$ cat config.mk
export PLATFORM = ihp-sg13g2
export DESIGN_NAME = add16_chain
export DESIGN_NICKNAME = d
export VERILOG_FILES = /design/src/rtl/add16_chain.sv
export SDC_FILE = /design/constraint.sdc
export NUM_CORES = 1
export LEC_CHECK = 0
export BUFFER_PORTS_ARGS = -buffer_cell sg13g2_buf_1
export CELL_PAD_IN_SITES_DETAIL_PLACEMENT = 0
export CELL_PAD_IN_SITES_GLOBAL_PLACEMENT = 1
export CORE_UTILIZATION = 43
export DETAILED_ROUTE_END_ITERATION = 7
export PLACE_DENSITY_LB_ADDON = 0.1
export SKIP_LAST_GASP = 1
export SLEW_MARGIN = 40
export SYNTH_ARGS = -nofsm -noshare
export SYNTH_HDL_FRONTEND = slang
export SYNTH_SLANG_ARGS = --single-unit
$ cat constraint.sdc
create_clock -name clk -period 1.4 [get_ports clk]
set_input_delay 0.14 -clock clk [delete_from_list [all_inputs] [get_ports clk]]
set_output_delay 0.14 -clock clk [all_outputs]
set_load 0.01 [all_outputs]
$ cat src/rtl/add16_chain.sv
// add16_chain: performs a 16-bit add as two 8-bit requests (low byte, then
// high byte) to an external enable/ready 8-bit adder. The low-byte carry is
// chained into the high-byte request. A per-request watchdog aborts the
// operation with err if the adder never answers.
module add16_chain #(
  parameter int TIMEOUT = 15
) (
  input  logic        clk,
  input  logic        reset,
  input  logic        start,
  input  logic [15:0] a,
  input  logic [15:0] b,
  input  logic        cin,
  output logic        busy,
  output logic        done,
  output logic [15:0] sum,
  output logic        cout,
  output logic        err,
  output logic        add_en,
  output logic [7:0]  add_a,
  output logic [7:0]  add_b,
  output logic        add_cin,
  input  logic        add_ready,
  input  logic [7:0]  add_sum,
  input  logic        add_cout
);

  typedef enum logic [2:0] {
    IDLE   = 3'd0,
    LO_REQ = 3'd1,
    LO_GAP = 3'd2,
    HI_REQ = 3'd3,
    DONE   = 3'd4
  } state_t;

  // Watchdog compare value; TIMEOUT is limited to 1..255 so 8 bits suffice.
  localparam logic [7:0] TIMEOUT_CNT = 8'(TIMEOUT);

  state_t      state_reg, state_next;
  logic [15:0] a_reg, a_next;
  logic [15:0] b_reg, b_next;
  logic        cin_reg, cin_next;
  logic        carry_reg, carry_next;
  logic [7:0]  cnt_reg, cnt_next;
  logic [15:0] sum_reg, sum_next;
  logic        cout_reg, cout_next;
  logic        err_reg, err_next;
  logic        done_reg, done_next;
  logic        busy_reg, busy_next;
  logic        add_en_reg, add_en_next;
  logic [7:0]  add_a_reg, add_a_next;
  logic [7:0]  add_b_reg, add_b_next;
  logic        add_cin_reg, add_cin_next;

  // Next-state and next-output computation; every output is derived from the
  // next state so that all ports come straight from flops.
  always_comb begin
    state_next = state_reg;
    a_next     = a_reg;
    b_next     = b_reg;
    cin_next   = cin_reg;
    carry_next = carry_reg;
    cnt_next   = cnt_reg;
    sum_next   = sum_reg;
    cout_next  = cout_reg;
    err_next   = 1'b0;

    case (state_reg)
      IDLE: begin
        if (start) begin
          a_next     = a;
          b_next     = b;
          cin_next   = cin;
          sum_next   = 16'h0000;
          cout_next  = 1'b0;
          cnt_next   = 8'd1;
          state_next = LO_REQ;
        end
      end

      LO_REQ: begin
        // A response in the final watchdog cycle still counts as success.
        if (add_ready) begin
          sum_next   = {sum_reg[15:8], add_sum};
          carry_next = add_cout;
          state_next = LO_GAP;
        end else if (cnt_reg == TIMEOUT_CNT) begin
          sum_next   = 16'h0000;
          cout_next  = 1'b0;
          err_next   = 1'b1;
          state_next = DONE;
        end else begin
          cnt_next = cnt_reg + 8'd1;
        end
      end

      LO_GAP: begin
        cnt_next   = 8'd1;
        state_next = HI_REQ;
      end

      HI_REQ: begin
        if (add_ready) begin
          sum_next   = {add_sum, sum_reg[7:0]};
          cout_next  = add_cout;
          state_next = DONE;
        end else if (cnt_reg == TIMEOUT_CNT) begin
          sum_next   = 16'h0000;
          cout_next  = 1'b0;
          err_next   = 1'b1;
          state_next = DONE;
        end else begin
          cnt_next = cnt_reg + 8'd1;
        end
      end

      DONE: begin
        state_next = IDLE;
      end

      default: begin
        state_next = IDLE;
      end
    endcase

    // Registered status and adder-request outputs, aligned with state_next.
    busy_next    = (state_next != IDLE);
    done_next    = (state_next == DONE);
    add_en_next  = 1'b0;
    add_a_next   = 8'h00;
    add_b_next   = 8'h00;
    add_cin_next = 1'b0;
    if (state_next == LO_REQ) begin
      add_en_next  = 1'b1;
      add_a_next   = a_next[7:0];
      add_b_next   = b_next[7:0];
      add_cin_next = cin_next;
    end else if (state_next == HI_REQ) begin
      add_en_next  = 1'b1;
      add_a_next   = a_next[15:8];
      add_b_next   = b_next[15:8];
      add_cin_next = carry_next;
    end
  end

  // State and datapath registers with synchronous reset.
  always_ff @(posedge clk) begin
    if (reset) begin
      state_reg   <= IDLE;
      a_reg       <= 16'h0000;
      b_reg       <= 16'h0000;
      cin_reg     <= 1'b0;
      carry_reg   <= 1'b0;
      cnt_reg     <= 8'd0;
      sum_reg     <= 16'h0000;
      cout_reg    <= 1'b0;
      err_reg     <= 1'b0;
      done_reg    <= 1'b0;
      busy_reg    <= 1'b0;
      add_en_reg  <= 1'b0;
      add_a_reg   <= 8'h00;
      add_b_reg   <= 8'h00;
      add_cin_reg <= 1'b0;
    end else begin
      state_reg   <= state_next;
      a_reg       <= a_next;
      b_reg       <= b_next;
      cin_reg     <= cin_next;
      carry_reg   <= carry_next;
      cnt_reg     <= cnt_next;
      sum_reg     <= sum_next;
      cout_reg    <= cout_next;
      err_reg     <= err_next;
      done_reg    <= done_next;
      busy_reg    <= busy_next;
      add_en_reg  <= add_en_next;
      add_a_reg   <= add_a_next;
      add_b_reg   <= add_b_next;
      add_cin_reg <= add_cin_next;
    end
  end

  assign busy    = busy_reg;
  assign done    = done_reg;
  assign sum     = sum_reg;
  assign cout    = cout_reg;
  assign err     = err_reg;
  assign add_en  = add_en_reg;
  assign add_a   = add_a_reg;
  assign add_b   = add_b_reg;
  assign add_cin = add_cin_reg;

endmodule
$ cat ihp-sg13g2_excerpts/config.mk
# Some lines of ihp-sg13g2/config.mk
# A value set with ?= is a default, which the design's own settings replace.
export DONT_USE_CELLS += \
sg13g2_lgcp_1 \
sg13g2_sighold \
sg13g2_slgcp_1 \
sg13g2_dfrbp_2
export IO_PLACER_V ?= Metal2
export IO_PLACER_H ?= Metal3
export MIN_ROUTING_LAYER    ?= Metal2
export MAX_ROUTING_LAYER    ?= Metal5
$ cat ihp-sg13g2_excerpts/tech.lef
# Some lines of ihp-sg13g2/lef/sg13g2_tech.lef
LAYER Metal2
  TYPE ROUTING ;
  DIRECTION VERTICAL ;
  PITCH 0.48 ;
  WIDTH 0.20 ;
END Metal2
LAYER Metal3
  TYPE ROUTING ;
  DIRECTION HORIZONTAL ;
  PITCH 0.42 ;
  WIDTH 0.20 ;
END Metal3
LAYER Metal4
  TYPE ROUTING ;
  DIRECTION VERTICAL ;
  PITCH 0.48 ;
  WIDTH 0.20 ;
END Metal4
LAYER Metal5
  TYPE ROUTING ;
  DIRECTION HORIZONTAL ;
  PITCH 0.42 ;
  WIDTH 0.20 ;
END Metal5
# Some lines of ihp-sg13g2/lef/sg13g2_stdcell.lef
SITE CoreSite
  CLASS CORE ;
  SIZE 0.48 BY 3.78 ;
END CoreSite
$ cat ihp-sg13g2_excerpts/setRC.tcl
# Some lines of ihp-sg13g2/setRC.tcl
# Resistance in kohm and capacitance in pF, per um of wire. Final timing uses extracted values instead.
set_layer_rc -layer Metal2 -resistance 2.53519E-03 -capacitance 1.69121E-04
set_layer_rc -layer Metal3 -resistance 1.54329E-03 -capacitance 1.82832E-04
set_layer_rc -layer Metal4 -resistance 6.31424E-04 -capacitance 1.66454E-04
set_layer_rc -layer Metal5 -resistance 6.84051E-04 -capacitance 8.57431E-05
set_wire_rc -signal -resistance 2.07259E-03 -capacitance 1.73072E-04
set_wire_rc -clock -resistance 2.48603E-03 -capacitance 1.44812E-04
$ cat ihp-sg13g2_excerpts/cells.lib
/* An excerpt, not the whole library; the values are those that the flow read. Cells: for some kinds
   of gate, the type with the most total area after synthesis (run 1). It also covers part of the
   worst setup path after synthesis (run 1). Some of that path's arcs have their delay table, in
   full. Where several tables fit an arc's edges, the slowest sets its delay; tables that set no
   delay on this path are left out. Everything else is left out. */
/* ihp-sg13g2/lib/sg13g2_stdcell_typ_1p20V_25C.lib */
library (sg13g2_stdcell_typ_1p20V_25C) {
  delay_model : table_lookup;
  capacitive_load_unit (1,pf);
  leakage_power_unit : "1pW";
  time_unit : "1ns";
  voltage_unit : "1V";
  nom_temperature : 25;
  nom_voltage : 1.2;
  operating_conditions (sg13g2_stdcell_typ_1p20V_25C) {
    process : 1;
    temperature : 25;
    voltage : 1.2;
  }
  lu_table_template (TIMING_DELAY_7x7ds1) {
    variable_1 : input_net_transition;
    variable_2 : total_output_net_capacitance;
  }
  cell (sg13g2_a21oi_1) {
    area : 9.072;
    cell_leakage_power : 114.477;
    pin (Y) {
      direction : "output";
      function : "!((A1*A2)+B1)";
    }
    pin (A1) {
      direction : "input";
      capacitance : 0.00301392;
    }
    pin (A2) {
      direction : "input";
      capacitance : 0.00304949;
    }
    pin (B1) {
      direction : "input";
      capacitance : 0.00287829;
    }
  }
  cell (sg13g2_a221oi_1) {
    area : 14.5152;
    pin (Y) {
      direction : "output";
      function : "!((A1*A2)+(B1*B2)+C1)";
      timing () {
        related_pin : "A1";
        timing_sense : negative_unate;
        timing_type : combinational;
        when : "(A2 * B1 * !B2 * !C1)";
        cell_rise (TIMING_DELAY_7x7ds1) {
          index_1 ("0.0186, 0.0966, 0.174, 0.3294, 0.6408, 1.263, 2.5074");
          index_2 ("0.001, 0.0234, 0.039, 0.0648, 0.108, 0.18, 0.3");
          values ( \
            "0.10679, 0.30735, 0.444921, 0.671691, 1.05128, 1.68375, 2.7378", \
            "0.135137, 0.3378, 0.475713, 0.703604, 1.08316, 1.71695, 2.77014", \
            "0.154811, 0.360753, 0.498959, 0.72667, 1.1073, 1.73988, 2.79421", \
            "0.183059, 0.401952, 0.541986, 0.770378, 1.15091, 1.784, 2.83895", \
            "0.219355, 0.471195, 0.61993, 0.854234, 1.2376, 1.87153, 2.92674", \
            "0.256057, 0.574737, 0.74316, 0.998888, 1.39894, 2.04265, 3.09675", \
            "0.29415, 0.717137, 0.92849, 1.22462, 1.67253, 2.3567, 3.43885" \
          );
        }
      }
    }
    pin (A1) {
      direction : "input";
      capacitance : 0.00296655;
    }
    pin (A2) {
      direction : "input";
      capacitance : 0.00300247;
    }
    pin (B1) {
      direction : "input";
      capacitance : 0.00292453;
    }
    pin (B2) {
      direction : "input";
      capacitance : 0.00302059;
    }
    pin (C1) {
      direction : "input";
      capacitance : 0.0028559;
    }
  }
  cell (sg13g2_buf_8) {
    area : 23.5872;
    pin (X) {
      direction : "output";
      function : "A";
      timing () {
        related_pin : "A";
        timing_sense : positive_unate;
        timing_type : combinational;
        cell_rise (TIMING_DELAY_7x7ds1) {
          index_1 ("0.0186, 0.0966, 0.174, 0.3294, 0.6408, 1.263, 2.5074");
          index_2 ("0.001, 0.1872, 0.312, 0.5184, 0.864, 1.44, 2.4");
          values ( \
            "0.0558704, 0.128711, 0.172578, 0.244419, 0.365035, 0.565099, 0.898737", \
            "0.0936785, 0.167695, 0.211413, 0.283443, 0.403843, 0.604508, 0.938082", \
            "0.118276, 0.194256, 0.23788, 0.309986, 0.430223, 0.630608, 0.964049", \
            "0.153844, 0.234287, 0.277558, 0.348997, 0.468887, 0.668695, 1.00243", \
            "0.202884, 0.292883, 0.335451, 0.406911, 0.526009, 0.725633, 1.05896", \
            "0.269509, 0.377137, 0.419155, 0.489546, 0.608051, 0.806617, 1.13888", \
            "0.359444, 0.487487, 0.536873, 0.606497, 0.725066, 0.923544, 1.25452" \
          );
        }
      }
    }
    pin (A) {
      direction : "input";
      capacitance : 0.00856578;
    }
  }
  cell (sg13g2_dfrbpq_1) {
    area : 48.9888;
    cell_leakage_power : 510.516;
    pin (Q) {
      direction : "output";
      function : "IQ";
    }
    pin (CLK) {
      direction : "input";
      capacitance : 0.00276968;
    }
    pin (D) {
      direction : "input";
      capacitance : 0.00141962;
    }
    pin (RESET_B) {
      direction : "input";
      capacitance : 0.00508666;
    }
    ff (IQ,IQN) {
      clear : "RESET_B'";
      clocked_on : "CLK";
      next_state : "D";
    }
  }
  cell (sg13g2_nand2b_1) {
    area : 9.072;
    pin (Y) {
      direction : "output";
      function : "!(!A_N*B)";
      timing () {
        related_pin : "A_N";
        timing_sense : positive_unate;
        timing_type : combinational;
        cell_rise (TIMING_DELAY_7x7ds1) {
          index_1 ("0.0186, 0.0966, 0.174, 0.3294, 0.6408, 1.263, 2.5074");
          index_2 ("0.001, 0.0234, 0.039, 0.0648, 0.108, 0.18, 0.3");
          values ( \
            "0.0520899, 0.117563, 0.161084, 0.23316, 0.35317, 0.5536, 0.887144", \
            "0.0854411, 0.151485, 0.195193, 0.267197, 0.387421, 0.587662, 0.921631", \
            "0.106475, 0.173123, 0.216762, 0.288729, 0.409, 0.609352, 0.943071", \
            "0.136113, 0.205001, 0.248552, 0.320037, 0.440378, 0.640785, 0.97438", \
            "0.176159, 0.251246, 0.294552, 0.365985, 0.48575, 0.68581, 1.01954", \
            "0.230913, 0.318409, 0.361631, 0.432675, 0.552261, 0.75204, 1.08467", \
            "0.301708, 0.409804, 0.456663, 0.529058, 0.649462, 0.848381, 1.18183" \
          );
        }
      }
    }
    pin (A_N) {
      direction : "input";
      capacitance : 0.00224218;
    }
    pin (B) {
      direction : "input";
      capacitance : 0.00302537;
    }
  }
  cell (sg13g2_o21ai_1) {
    area : 9.072;
    cell_leakage_power : 126.64;
    pin (Y) {
      direction : "output";
      function : "!((A1+A2)*B1)";
    }
    pin (A1) {
      direction : "input";
      capacitance : 0.00337155;
    }
    pin (A2) {
      direction : "input";
      capacitance : 0.0033406;
    }
    pin (B1) {
      direction : "input";
      capacitance : 0.00320963;
    }
  }
}
* Use of the excerpt's cells after synthesis (run 1)
** Cells by type
- dfrbpq_1 :: number 81, area 3968.1 um2
- a21oi_1 :: number 55, area 499.0 um2
- o21ai_1 :: number 51, area 462.7 um2
- nand2b_1 :: number 11, area 99.8 um2
- buf_8 :: number 2, area 47.2 um2
- a221oi_1 :: number 1, area 14.5 um2
- other types (24) :: number 185, area 1641.4 um2
- total :: number 386, area 6732.6 um2

* Slew, load and delay along the worst setup path after synthesis (run 1)
OpenSTA, ideal clock, no wires.
** Start of the path
- Path type :: register to register
- Launch clock arrival :: 0.0000 ns
** Arcs
- dfrbpq_1 :: timing arc CLK -> Q, edges rise -> rise, slew at the input 0.0000 ns, output load 0.0171 pF, arc delay 0.1941 ns, arrival at the output 0.1941 ns
- and4_1 :: timing arc C -> X, edges rise -> rise, slew at the input 0.0789 ns, output load 0.0087 pF, arc delay 0.1863 ns, arrival at the output 0.3804 ns
- buf_8 :: timing arc A -> X, edges rise -> rise, slew at the input 0.0609 ns, output load 0.0262 pF, arc delay 0.0863 ns, arrival at the output 0.4667 ns
- nand2_2 :: timing arc A -> Y, edges rise -> fall, slew at the input 0.0284 ns, output load 0.0205 pF, arc delay 0.0743 ns, arrival at the output 0.5410 ns
- a221oi_1 :: timing arc A1 -> Y, edges fall -> rise, slew at the input 0.0858 ns, output load 0.0182 pF, arc delay 0.2864 ns, arrival at the output 0.8274 ns
- nand2b_1 :: timing arc A_N -> Y, edges rise -> rise, slew at the input 0.2926 ns, output load 0.0062 pF, arc delay 0.1449 ns, arrival at the output 0.9723 ns
- a21oi_2 :: timing arc A2 -> Y, edges rise -> fall, slew at the input 0.0467 ns, output load 0.0014 pF, arc delay 0.0517 ns, arrival at the output 1.0241 ns
** At the end point
- Arrival time :: 1.0241 ns
- Required time :: 1.2702 ns
- Path slack :: 0.2461 ns

==> run summary, run 1 <==
Status - finished with violations
Violated checks - fanout limit
Busiest layer in global routing - Metal2
Peak supply drop - 8770 µV
RSZ-0062 raised after global routing - no
Starting Density - 44.6%
Pwr dens - 588 nW/µm²
CTS tree - built
Minimum clock period - 1.26 ns
Post-synth cell types - 30
H-Tree Depth - 4
Vias in the first global route - 3491
Final setup fails - 0
Hold WC Path Type - input pin to flop
Max-fanout violation count - 1
Clock Sinks - 81
Antenna Nets Post-Route - 0
PortBufs - 83
Core area - 15100 µm²
Row cnt - 32
Drt first pass iters - 4
Ant. Diodes - 0
Hold Violations, Final - 0
Critical path required time - 1.61 ns
Leak - 420 nW
Routing usage on Metal4 - 0%
Final std cells w/o fill - 634
Sequential Power Share - 62.5%
Nets - 667
Max Cap Viol - 0
Via count - 3321
Slowest cell on the critical path - and4_1
DRC viols - 0
Die Wd - 160 µm
Seq/Total Area, Yosys - 58.9%
Tcrit/Tclk final - 90.3%
R2R Path Start - cnt_reg[2]
Drt via density - 5.24
Critical path class - flop to flop
Clock latency at the later pin of the worst-skew pair - 0.33 ns
R2R Setup Slk - 0.14 ns
I/O Pins - 84
Setup TNS - 0 ns
Predominant post-synthesis flop cell - dfrbpq_1
Clock-pin slew on the worst setup and hold paths - 0.04 ns
Mapped Cells - 386
Area added between synthesis and finish - 33.3%
Initial antenna violation count - 0
Post-Syn Area - 6730 µm²
Worst path max stage delay - 0.28 ns
Layout cell share with drive strength beyond 1 - 5.52%
Max-slew headroom - 90.0%
Per-instance average area after synthesis - 17.4 µm²
Tap cells - 0
Max-slew violations - 0
Placer Congestion - 0.498
Die H - 160 µm
Logic gate share of total power - 8.6%
Hold_sp - a[0]
R2r worst-path depth - 6
Num CTS Buffers - 17
Most frequent cells in the layout - 137 x buf_1, 81 x dfrbpq_1, 81 x tiehi, 55 x a21oi_1, 51 x o21ai_1
Design Power - 5.28 mW
Placed Cells - 575
Area of the die - 25600 µm²
Clk buf depth - 2
Commonest non-fill, non-tap cell in the layout - buf_1
Worst Max-Slew Pin Slew - 0.252 ns
Worst-path cell chain - and4_1 -> nand2_2 -> a221oi_1 -> buf_1 -> nand2b_1 -> a21oi_2
Grt total ovfl - 0
Synth Register Bits - 81
CP Capture Type - flop
Psw - 0.933 mW
Pin count of the biggest net entering global routing - 17
Gr usage total - 7.45%
Crit path from - cnt_reg[2]
Grt Metal2 use - 19.3%
R2r endpoint - sum[12]
Root Driver - buf_4
Number of gates resized after cts - 0
Min-Delay Endpoint - a_reg[0]
Final WS setup - 0.136 ns
Crit Path Max Fanout - 8
Final clock skew - 0.00931 ns
Hold path depth - 3
Peak Freq - 791 MHz
CP Launch Type - flop
Net Sw Frac - 17.7%
Detail Placement HPWL - 10.7 mm
Post-place setup slack - 0.145 ns
Internal - 4.34 mW
Synth warn - 1
First-pass GRT wire length - 22.1 mm
Initial DRC Count - 180
Drt total wl - 13.9 mm
Metal3 global-route usage - 11.4%
Drt wl/cell - 21.9 µm
CP arrival - 1.48 ns
Clk pwr share - 28.9%
## critical path: cells and delay by family (launching register included)
family,cells,cell delay [ns]
flip-flops,1,0.23
AO/OA/AOI/OAI,2,0.20
buffers and inverters,1,0.20
AND/OR/NAND/NOR,3,0.51
## metrics by stage
stage	cell area (µm²)	hold WS (ns)	utilization [%]
after global placement	8070	0.294	53.4
after detailed placement	8070	0.299	53.4
after CTS	8820	0.000254	58.4
after floorplan	7310	0.246	-
after global routing	8970	0.000163	59.4
final	8970	0.0157	59.4
## synthesized netlist by cell type, types with 5 or more instances
library cell / instances / area (µm²)
and2_1: 5 / 45.4
nor2_1: 10 / 72.6
nand2_1: 25 / 181
nand3_1: 36 / 327
buf_1: 26 / 189
nor2b_1: 5 / 45.4
nand2b_1: 11 / 99.8
a21oi_2: 9 / 131
a22oi_1: 18 / 195
a21oi_1: 55 / 499
nand4_1: 5 / 54.4
inv_1: 22 / 120
nor3_1: 7 / 63.5
o21ai_1: 51 / 463
dfrbpq_1: 81 / 3970
## repair_timing
action	in CTS	in global routing
hold endpoints to repair	24	9
setup endpoints to repair	0	2
hold buffers	17	9
setup buffers	0	1
## power groups by stage
stage	combinational, mW	sequential, mW	clock [mW]
finish	0.455	3.30	1.52
global route	0.512	3.30	1.66
CTS	0.437	3.30	1.57
detailed placement	0.406	3.33	0
global placement	0.401	3.33	0
floorplan	0.248	3.33	0
## worst max-delay path by stage
stage,endpoint,slack [ns],cells past startpoint
after floorplan,cout,0.25,6
after global placement,add_a[3],0.16,8
after detailed placement,sum[12],0.14,6
after CTS,sum[14],0.14,6
after global routing,sum[14],0.003,6
final,sum[12],0.14,6
## logic make-up (layout without fill, tap and decap cells)
group,count (synthesis),after routing,share of synthesized area (%)
AO/OA/AOI/OAI,135,135,19.5
AND/OR/NAND/NOR,114,114,15.1
flip-flops,81,81,58.9
buffers and inverters,53,221,5.77
multiplexers,2,2,0.539
other,1,81,0.108
## cell type report
| type | count | area, µm² |
|---|---|---|
| clock buffers | 17 | 392 |
| clock inverters | 15 | 81.6 |
| fillers | 839 | 6120 |
| inverters | 22 | 120 |
| multi-input cells | 251 | 2370 |
| flip-flops and latches | 81 | 3970 |
| tie cells | 81 | 588 |
| repair buffers | 167 | 1460 |
## layer usage
metal,routed length [µm],vias to the layer above
Metal3,5990,34
Metal2,7730,1467
Metal1,-,1820
Metal5,0,-
Metal4,150,0
(Power assumes the default switching activity.)
==> run 2: changes to the inputs <==
--- a/config.mk
+++ b/config.mk
@@ -10,6 +10,7 @@
 export CELL_PAD_IN_SITES_GLOBAL_PLACEMENT = 1
 export CORE_UTILIZATION = 43
 export DETAILED_ROUTE_END_ITERATION = 7
+export MAX_ROUTING_LAYER = Metal4
 export PLACE_DENSITY_LB_ADDON = 0.1
 export SKIP_LAST_GASP = 1
 export SLEW_MARGIN = 40
==> run 2 against run 1 <==
The run still ends with fanout limit unresolved. Cell area shrank 1.2%. Fmax grew 1.6%. Register-to-register slack gained 0.02 ns. First-iteration DRC count shrank 8.3%.
==> run summary, run 2 (synthesis gave the netlist of run 1 again) <==
Critical path required time - 1.61 ns
R2r worst-path depth - 6
Tap cells - 0
Area of the die - 25600 µm²
Leak - 424 nW
Nets - 660
Tcrit/Tclk final - 88.9%
Fillcell total - 850
Drt total wl - 13.7 mm
Hold path depth - 3
Via count - 3298
Initial antenna violation count - 0
Starting Density - 44.6%
CP arrival - 1.45 ns
Setup repair bufs after CTS - 0
Core Util, Final - 58.8%
Root Driver - buf_4
R2r endpoint - sum[12]
Vias in the first global route - 3505
Placer Congestion - 0.617
Antenna Nets Post-Route - 0
Drt via density - 5.26
Pin count of the biggest net entering global routing - 17
Clock latency at the later pin of the worst-skew pair - 0.33 ns
Grt total ovfl - 0
Area added between synthesis and finish - 31.7%
Final clock skew - 0.00611 ns
Peak Freq - 803 MHz
Core area - 15100 µm²
Worst Max-Slew Pin Slew - 0.297 ns
PortBufs - 83
Detail Placement HPWL - 10.7 mm
Die Wd - 160 µm
Initial DRC Count - 165
Final setup fails - 0
WL Metal4 - 193 µm
Ant. Diodes - 0
R2R Path Start - cnt_reg[2]
H-Tree Depth - 4
Hold Violations, Final - 0
Num CTS Buffers - 17
Minimum clock period - 1.24 ns
R2R Setup Slk - 0.16 ns
Most frequent cells in the layout - 137 x buf_1, 81 x dfrbpq_1, 81 x tiehi, 55 x a21oi_1, 51 x o21ai_1
RSZ-0062 raised after global routing - no
Die H - 160 µm
Wire length on Metal3 - 6.03 mm
Pwr dens - 593 nW/µm²
I/O Pins - 84
Max-slew violations - 0
Min-Delay Endpoint - a_reg[13]
Row cnt - 32
Layout cell share with drive strength beyond 1 - 5.58%
CTS tree - built
Drt wl/cell - 21.9 µm
Clk buf depth - 2
CP Launch Type - flop
Violated checks - fanout limit
Critical path class - flop to flop
Wl on Metal2 - 7.52 mm
CP Capture Type - flop
Design Power - 5.26 mW
Setup TNS - 0 ns
Crit Path Max Fanout - 8
First-pass GRT wire length - 22.1 mm
Commonest non-fill, non-tap cell in the layout - buf_1
DRC viols - 0
Clock Sinks - 81
Drt first pass iters - 4
Hold_sp - a[13]
Max-fanout violation count - 1
Gr usage total - 10.4%
Hold WC Path Type - input pin to flop
Clock-pin slew on the worst setup and hold paths - 0.04 ns
Max-slew headroom - 88.1%
Status - finished with violations
Peak supply drop - 8690 µV
Max Cap Viol - 0
==> run 2: report_power, final <==
group	internal [mW]	total, mW	switching [mW]
Combinational	0.169	0.440	0.271
Sequential	3.27	3.30	0.0272
Clock	0.893	1.52	0.627
==> run 2: through the flow <==
step	std cells	cell area (µm²)	setup slack, ns	hold WS (ns)
floorplan	466	7310	0.246	0.246
global placement	575	8070	0.164	0.294
detailed placement	575	8070	0.145	0.299
CTS	624	8820	0.137	0.000254
global route	627	8870	0.0204	0.00123
finish	627	8870	0.155	0.0126
==> run 2: what timing repair did <==
item,4_1_cts,5_1_grt
gates resized for setup,0,1
setup endpoints to repair,0,9
endpoints found under the hold margin,24,3
hold buffers,17,3
==> run 2: area by class of cell <==
cell class / instances / area, µm² / share of cell area (%)
Multi-Input combinational cell: 251 / 2370 / 26.7
Inverter: 22 / 120 / 1.35
Clock buffer: 17 / 392 / 4.42
Sequential cell: 81 / 3970 / 44.7
Tie cell: 81 / 588 / 6.63
Clock inverter: 15 / 81.6 / 0.921
Timing Repair Buffer: 160 / 1350 / 15.2
==> run 2: how the worst max path moves through the flow <==
stage / from / to / slack, ns / depth (start not counted)
after floorplan: cnt_reg[2] / cout / 0.25 / 6
after global placement: start / add_a[3] / 0.16 / 8
after detailed placement: cnt_reg[2] / sum[12] / 0.14 / 6
after CTS: cnt_reg[2] / sum[14] / 0.14 / 6
after global routing: done / sum[12] / 0.02 / 6
final: cnt_reg[2] / sum[12] / 0.16 / 6
==> run 2: critical path: stages (launching register included) <==
cell	delay, ns
dfrbpq_1	0.23
and4_2	0.27
nand2_2	0.09
a221oi_1	0.14
buf_1	0.19
nand2b_1	0.13
a21oi_2	0.06
==> run 2: routing by layer <==
layer   global-route usage [%]  part of all wire, %  vias up
Metal3                    11.5                   44       35
Metal5                       -                    0        -
Metal1                       -                    -     1806
Metal2                    19.3                   55     1457
Metal4                       0                  1.4        0
==> run 3: changes to the inputs <==
--- a/config.mk
+++ b/config.mk
@@ -10,6 +10,7 @@
 export CELL_PAD_IN_SITES_GLOBAL_PLACEMENT = 1
 export CORE_UTILIZATION = 43
 export DETAILED_ROUTE_END_ITERATION = 7
+export HOLD_SLACK_MARGIN = 0.06
 export MAX_ROUTING_LAYER = Metal4
 export PLACE_DENSITY_LB_ADDON = 0.1
 export SKIP_LAST_GASP = 1
==> run 3 against run 2 <==
The flow still finishes with violations (fanout limit). Total power rose by 0.87%. Count of clock-buffer cells in the layout is the same. Fmax rose by 0.76%. Cell count rose by 3.7%. Combinational power up 9.1%. Flip-flop and latch count did not move. Cell area up 4.2%. First-iteration DRC count rose by 21%. Worst setup slack better by 0.0094 ns. Critical path depth grew 1. Critical endpoint is now add_a[3]. Largest power group unchanged.
==> run summary, run 3 (synthesis gave the netlist of run 1 again) <==
Status - finished with violations
Violated checks - fanout limit
Vias in the first global route - 3592
Leak - 410 nW
Ant. Diodes - 0
R2R Setup Slk - 0.16 ns
Hold path depth - 3
Initial antenna violation count - 0
Critical path required time - 1.61 ns
Setup TNS - 0 ns
Final clock skew - 0.00548 ns
Multi-input logic area - 2370 µm²
Clk buf depth - 2
Nets - 683
Clock-pin slew on the worst setup and hold paths - 0.04 ns
Antenna Nets Post-Route - 0
Pin count of the biggest net entering global routing - 17
Max-fanout violation count - 1
Final instance area - 9240 µm²
WL Metal4 - 147 µm
Clock Sinks - 81
Initial DRC Count - 199
Psw - 0.937 mW
Die Wd - 160 µm
Logic gate share of total power - 9.0%
PortBufs - 83
CTS tree - built
Core area - 15100 µm²
Wl on Metal2 - 7.87 mm
CP Launch Type - flop
Num CTS Buffers - 17
Crit Path Max Fanout - 8
Hold_sp - add_ready
R2r endpoint - add_a[3]
Register area - 3970 µm²
CP Capture Type - flop
Drt wl/cell - 21.7 µm
Gr usage total - 10.7%
Min-Delay Endpoint - done
Drt total wl - 14.1 mm
Wire length on Metal3 - 6.09 mm
I/O Pins - 84
Layout cell share with drive strength beyond 1 - 5.38%
Drt first pass iters - 4
Max-slew violations - 0
Max Cap Viol - 0
Detail Placement HPWL - 10.7 mm
Hold WC Path Type - input pin to flop
Area added between synthesis and finish - 37.3%
Via count - 3390
Root Driver - buf_4
Hold Violations, Final - 0
Grt total ovfl - 0
Critical path class - flop to flop
Commonest non-fill, non-tap cell in the layout - buf_1
Placer Congestion - 0.617
Internal - 4.37 mW
Design Power - 5.31 mW
Most frequent cells in the layout - 137 x buf_1, 81 x dfrbpq_1, 81 x tiehi, 55 x a21oi_1, 51 x o21ai_1
Clk pwr share - 28.8%
Tcrit/Tclk final - 88.2%
Minimum clock period - 1.24 ns
Dpl cell area - 8070 µm²
R2R Path Start - add_en
Worst Max-Slew Pin Slew - 0.296 ns
Peak Freq - 810 MHz
RSZ-0062 raised after global routing - no
Clock latency at the later pin of the worst-skew pair - 0.33 ns
Drt via density - 5.22
Net Sw Frac - 17.7%
Peak supply drop - 9280 µV
Final setup fails - 0
R2r worst-path depth - 7
Die H - 160 µm
DRC viols - 0
Starting Density - 44.6%
Sequential Power Share - 62.2%
Pwr dens - 574 nW/µm²
CP arrival - 1.45 ns
Fillcell total - 818
Area of the die - 25600 µm²
First-pass GRT wire length - 22.8 mm
H-Tree Depth - 4
Row cnt - 32
Tap cells - 0
Max-slew headroom - 88.2%
[run 3: cell types whose count changed in the layout (fill, tap and decap cells not counted), sizes merged]
cell and change:
dlygate4sd3 +23
[run 3: power by group through the flow]
stage	clock network, mW	logic [mW]	registers, mW
global placement	0	0.401	3.33
detailed placement	0	0.406	3.33
global route	1.66	0.540	3.30
finish	1.53	0.480	3.30
floorplan	0	0.248	3.33
CTS	1.57	0.480	3.30
[run 3: metal layers]
metal | part of all wire, % | global-route usage, % | vias up
Metal5 | 0 | - | -
Metal4 | 1.0 | 0 | 0
Metal3 | 43 | 11.5 | 35
Metal2 | 56 | 20.3 | 1503
Metal1 | - | - | 1852
[run 3: worst max-delay path, stage by stage (launching register included)]
cell and delay, ns:
dfrbpq_1 0.25, nor2b_1 0.15, buf_1 0.11, nand2_1 0.06, o21ai_1 0.17, buf_1 0.23
a22oi_1 0.10, inv_1 0.05
[run 3: through the flow]
stage | util, % | setup WS [ns] | hold slack [ns] | instances
6_report | 61.2 | 0.165 | 0.140 | 650
5_1_grt | 61.2 | 0.0200 | 0.123 | 650
4_1_cts | 61.2 | 0.137 | 0.129 | 650
3_5_place_dp | 53.4 | 0.145 | 0.299 | 575
3_3_place_gp | 53.4 | 0.164 | 0.294 | 575
2_1_floorplan | - | 0.246 | 0.246 | 466
[run 3: repair_timing]
| action | 4_1_cts | 5_1_grt |
|---|---|---|
| hold buffers | 43 | 0 |
| setup buffers | 0 | 0 |
| setup endpoints to repair | 0 | 9 |
| gates resized for setup | 0 | 1 |
| hold endpoints to repair | 51 | 0 |
[run 3: cell type report]
type	instances	share of cell area [%]
Sequential cell	81	42.9
Tie cell	81	6.36
Multi-Input combinational cell	251	25.7
Clock inverter	15	0.883
Timing Repair Buffer	183	18.6
Clock buffer	17	4.24
Inverter	22	1.30
[run 3: worst max path at each step]
stage,slack [ns],startpoint,endpoint,cells past startpoint
2_1_floorplan,0.25,cnt_reg[2],cout,6
3_3_place_gp,0.16,start,add_a[3],8
3_5_place_dp,0.14,cnt_reg[2],sum[12],6
4_1_cts,0.14,cnt_reg[2],sum[14],6
5_1_grt,0.02,done,sum[12],6
6_report,0.16,add_en,add_a[3],7
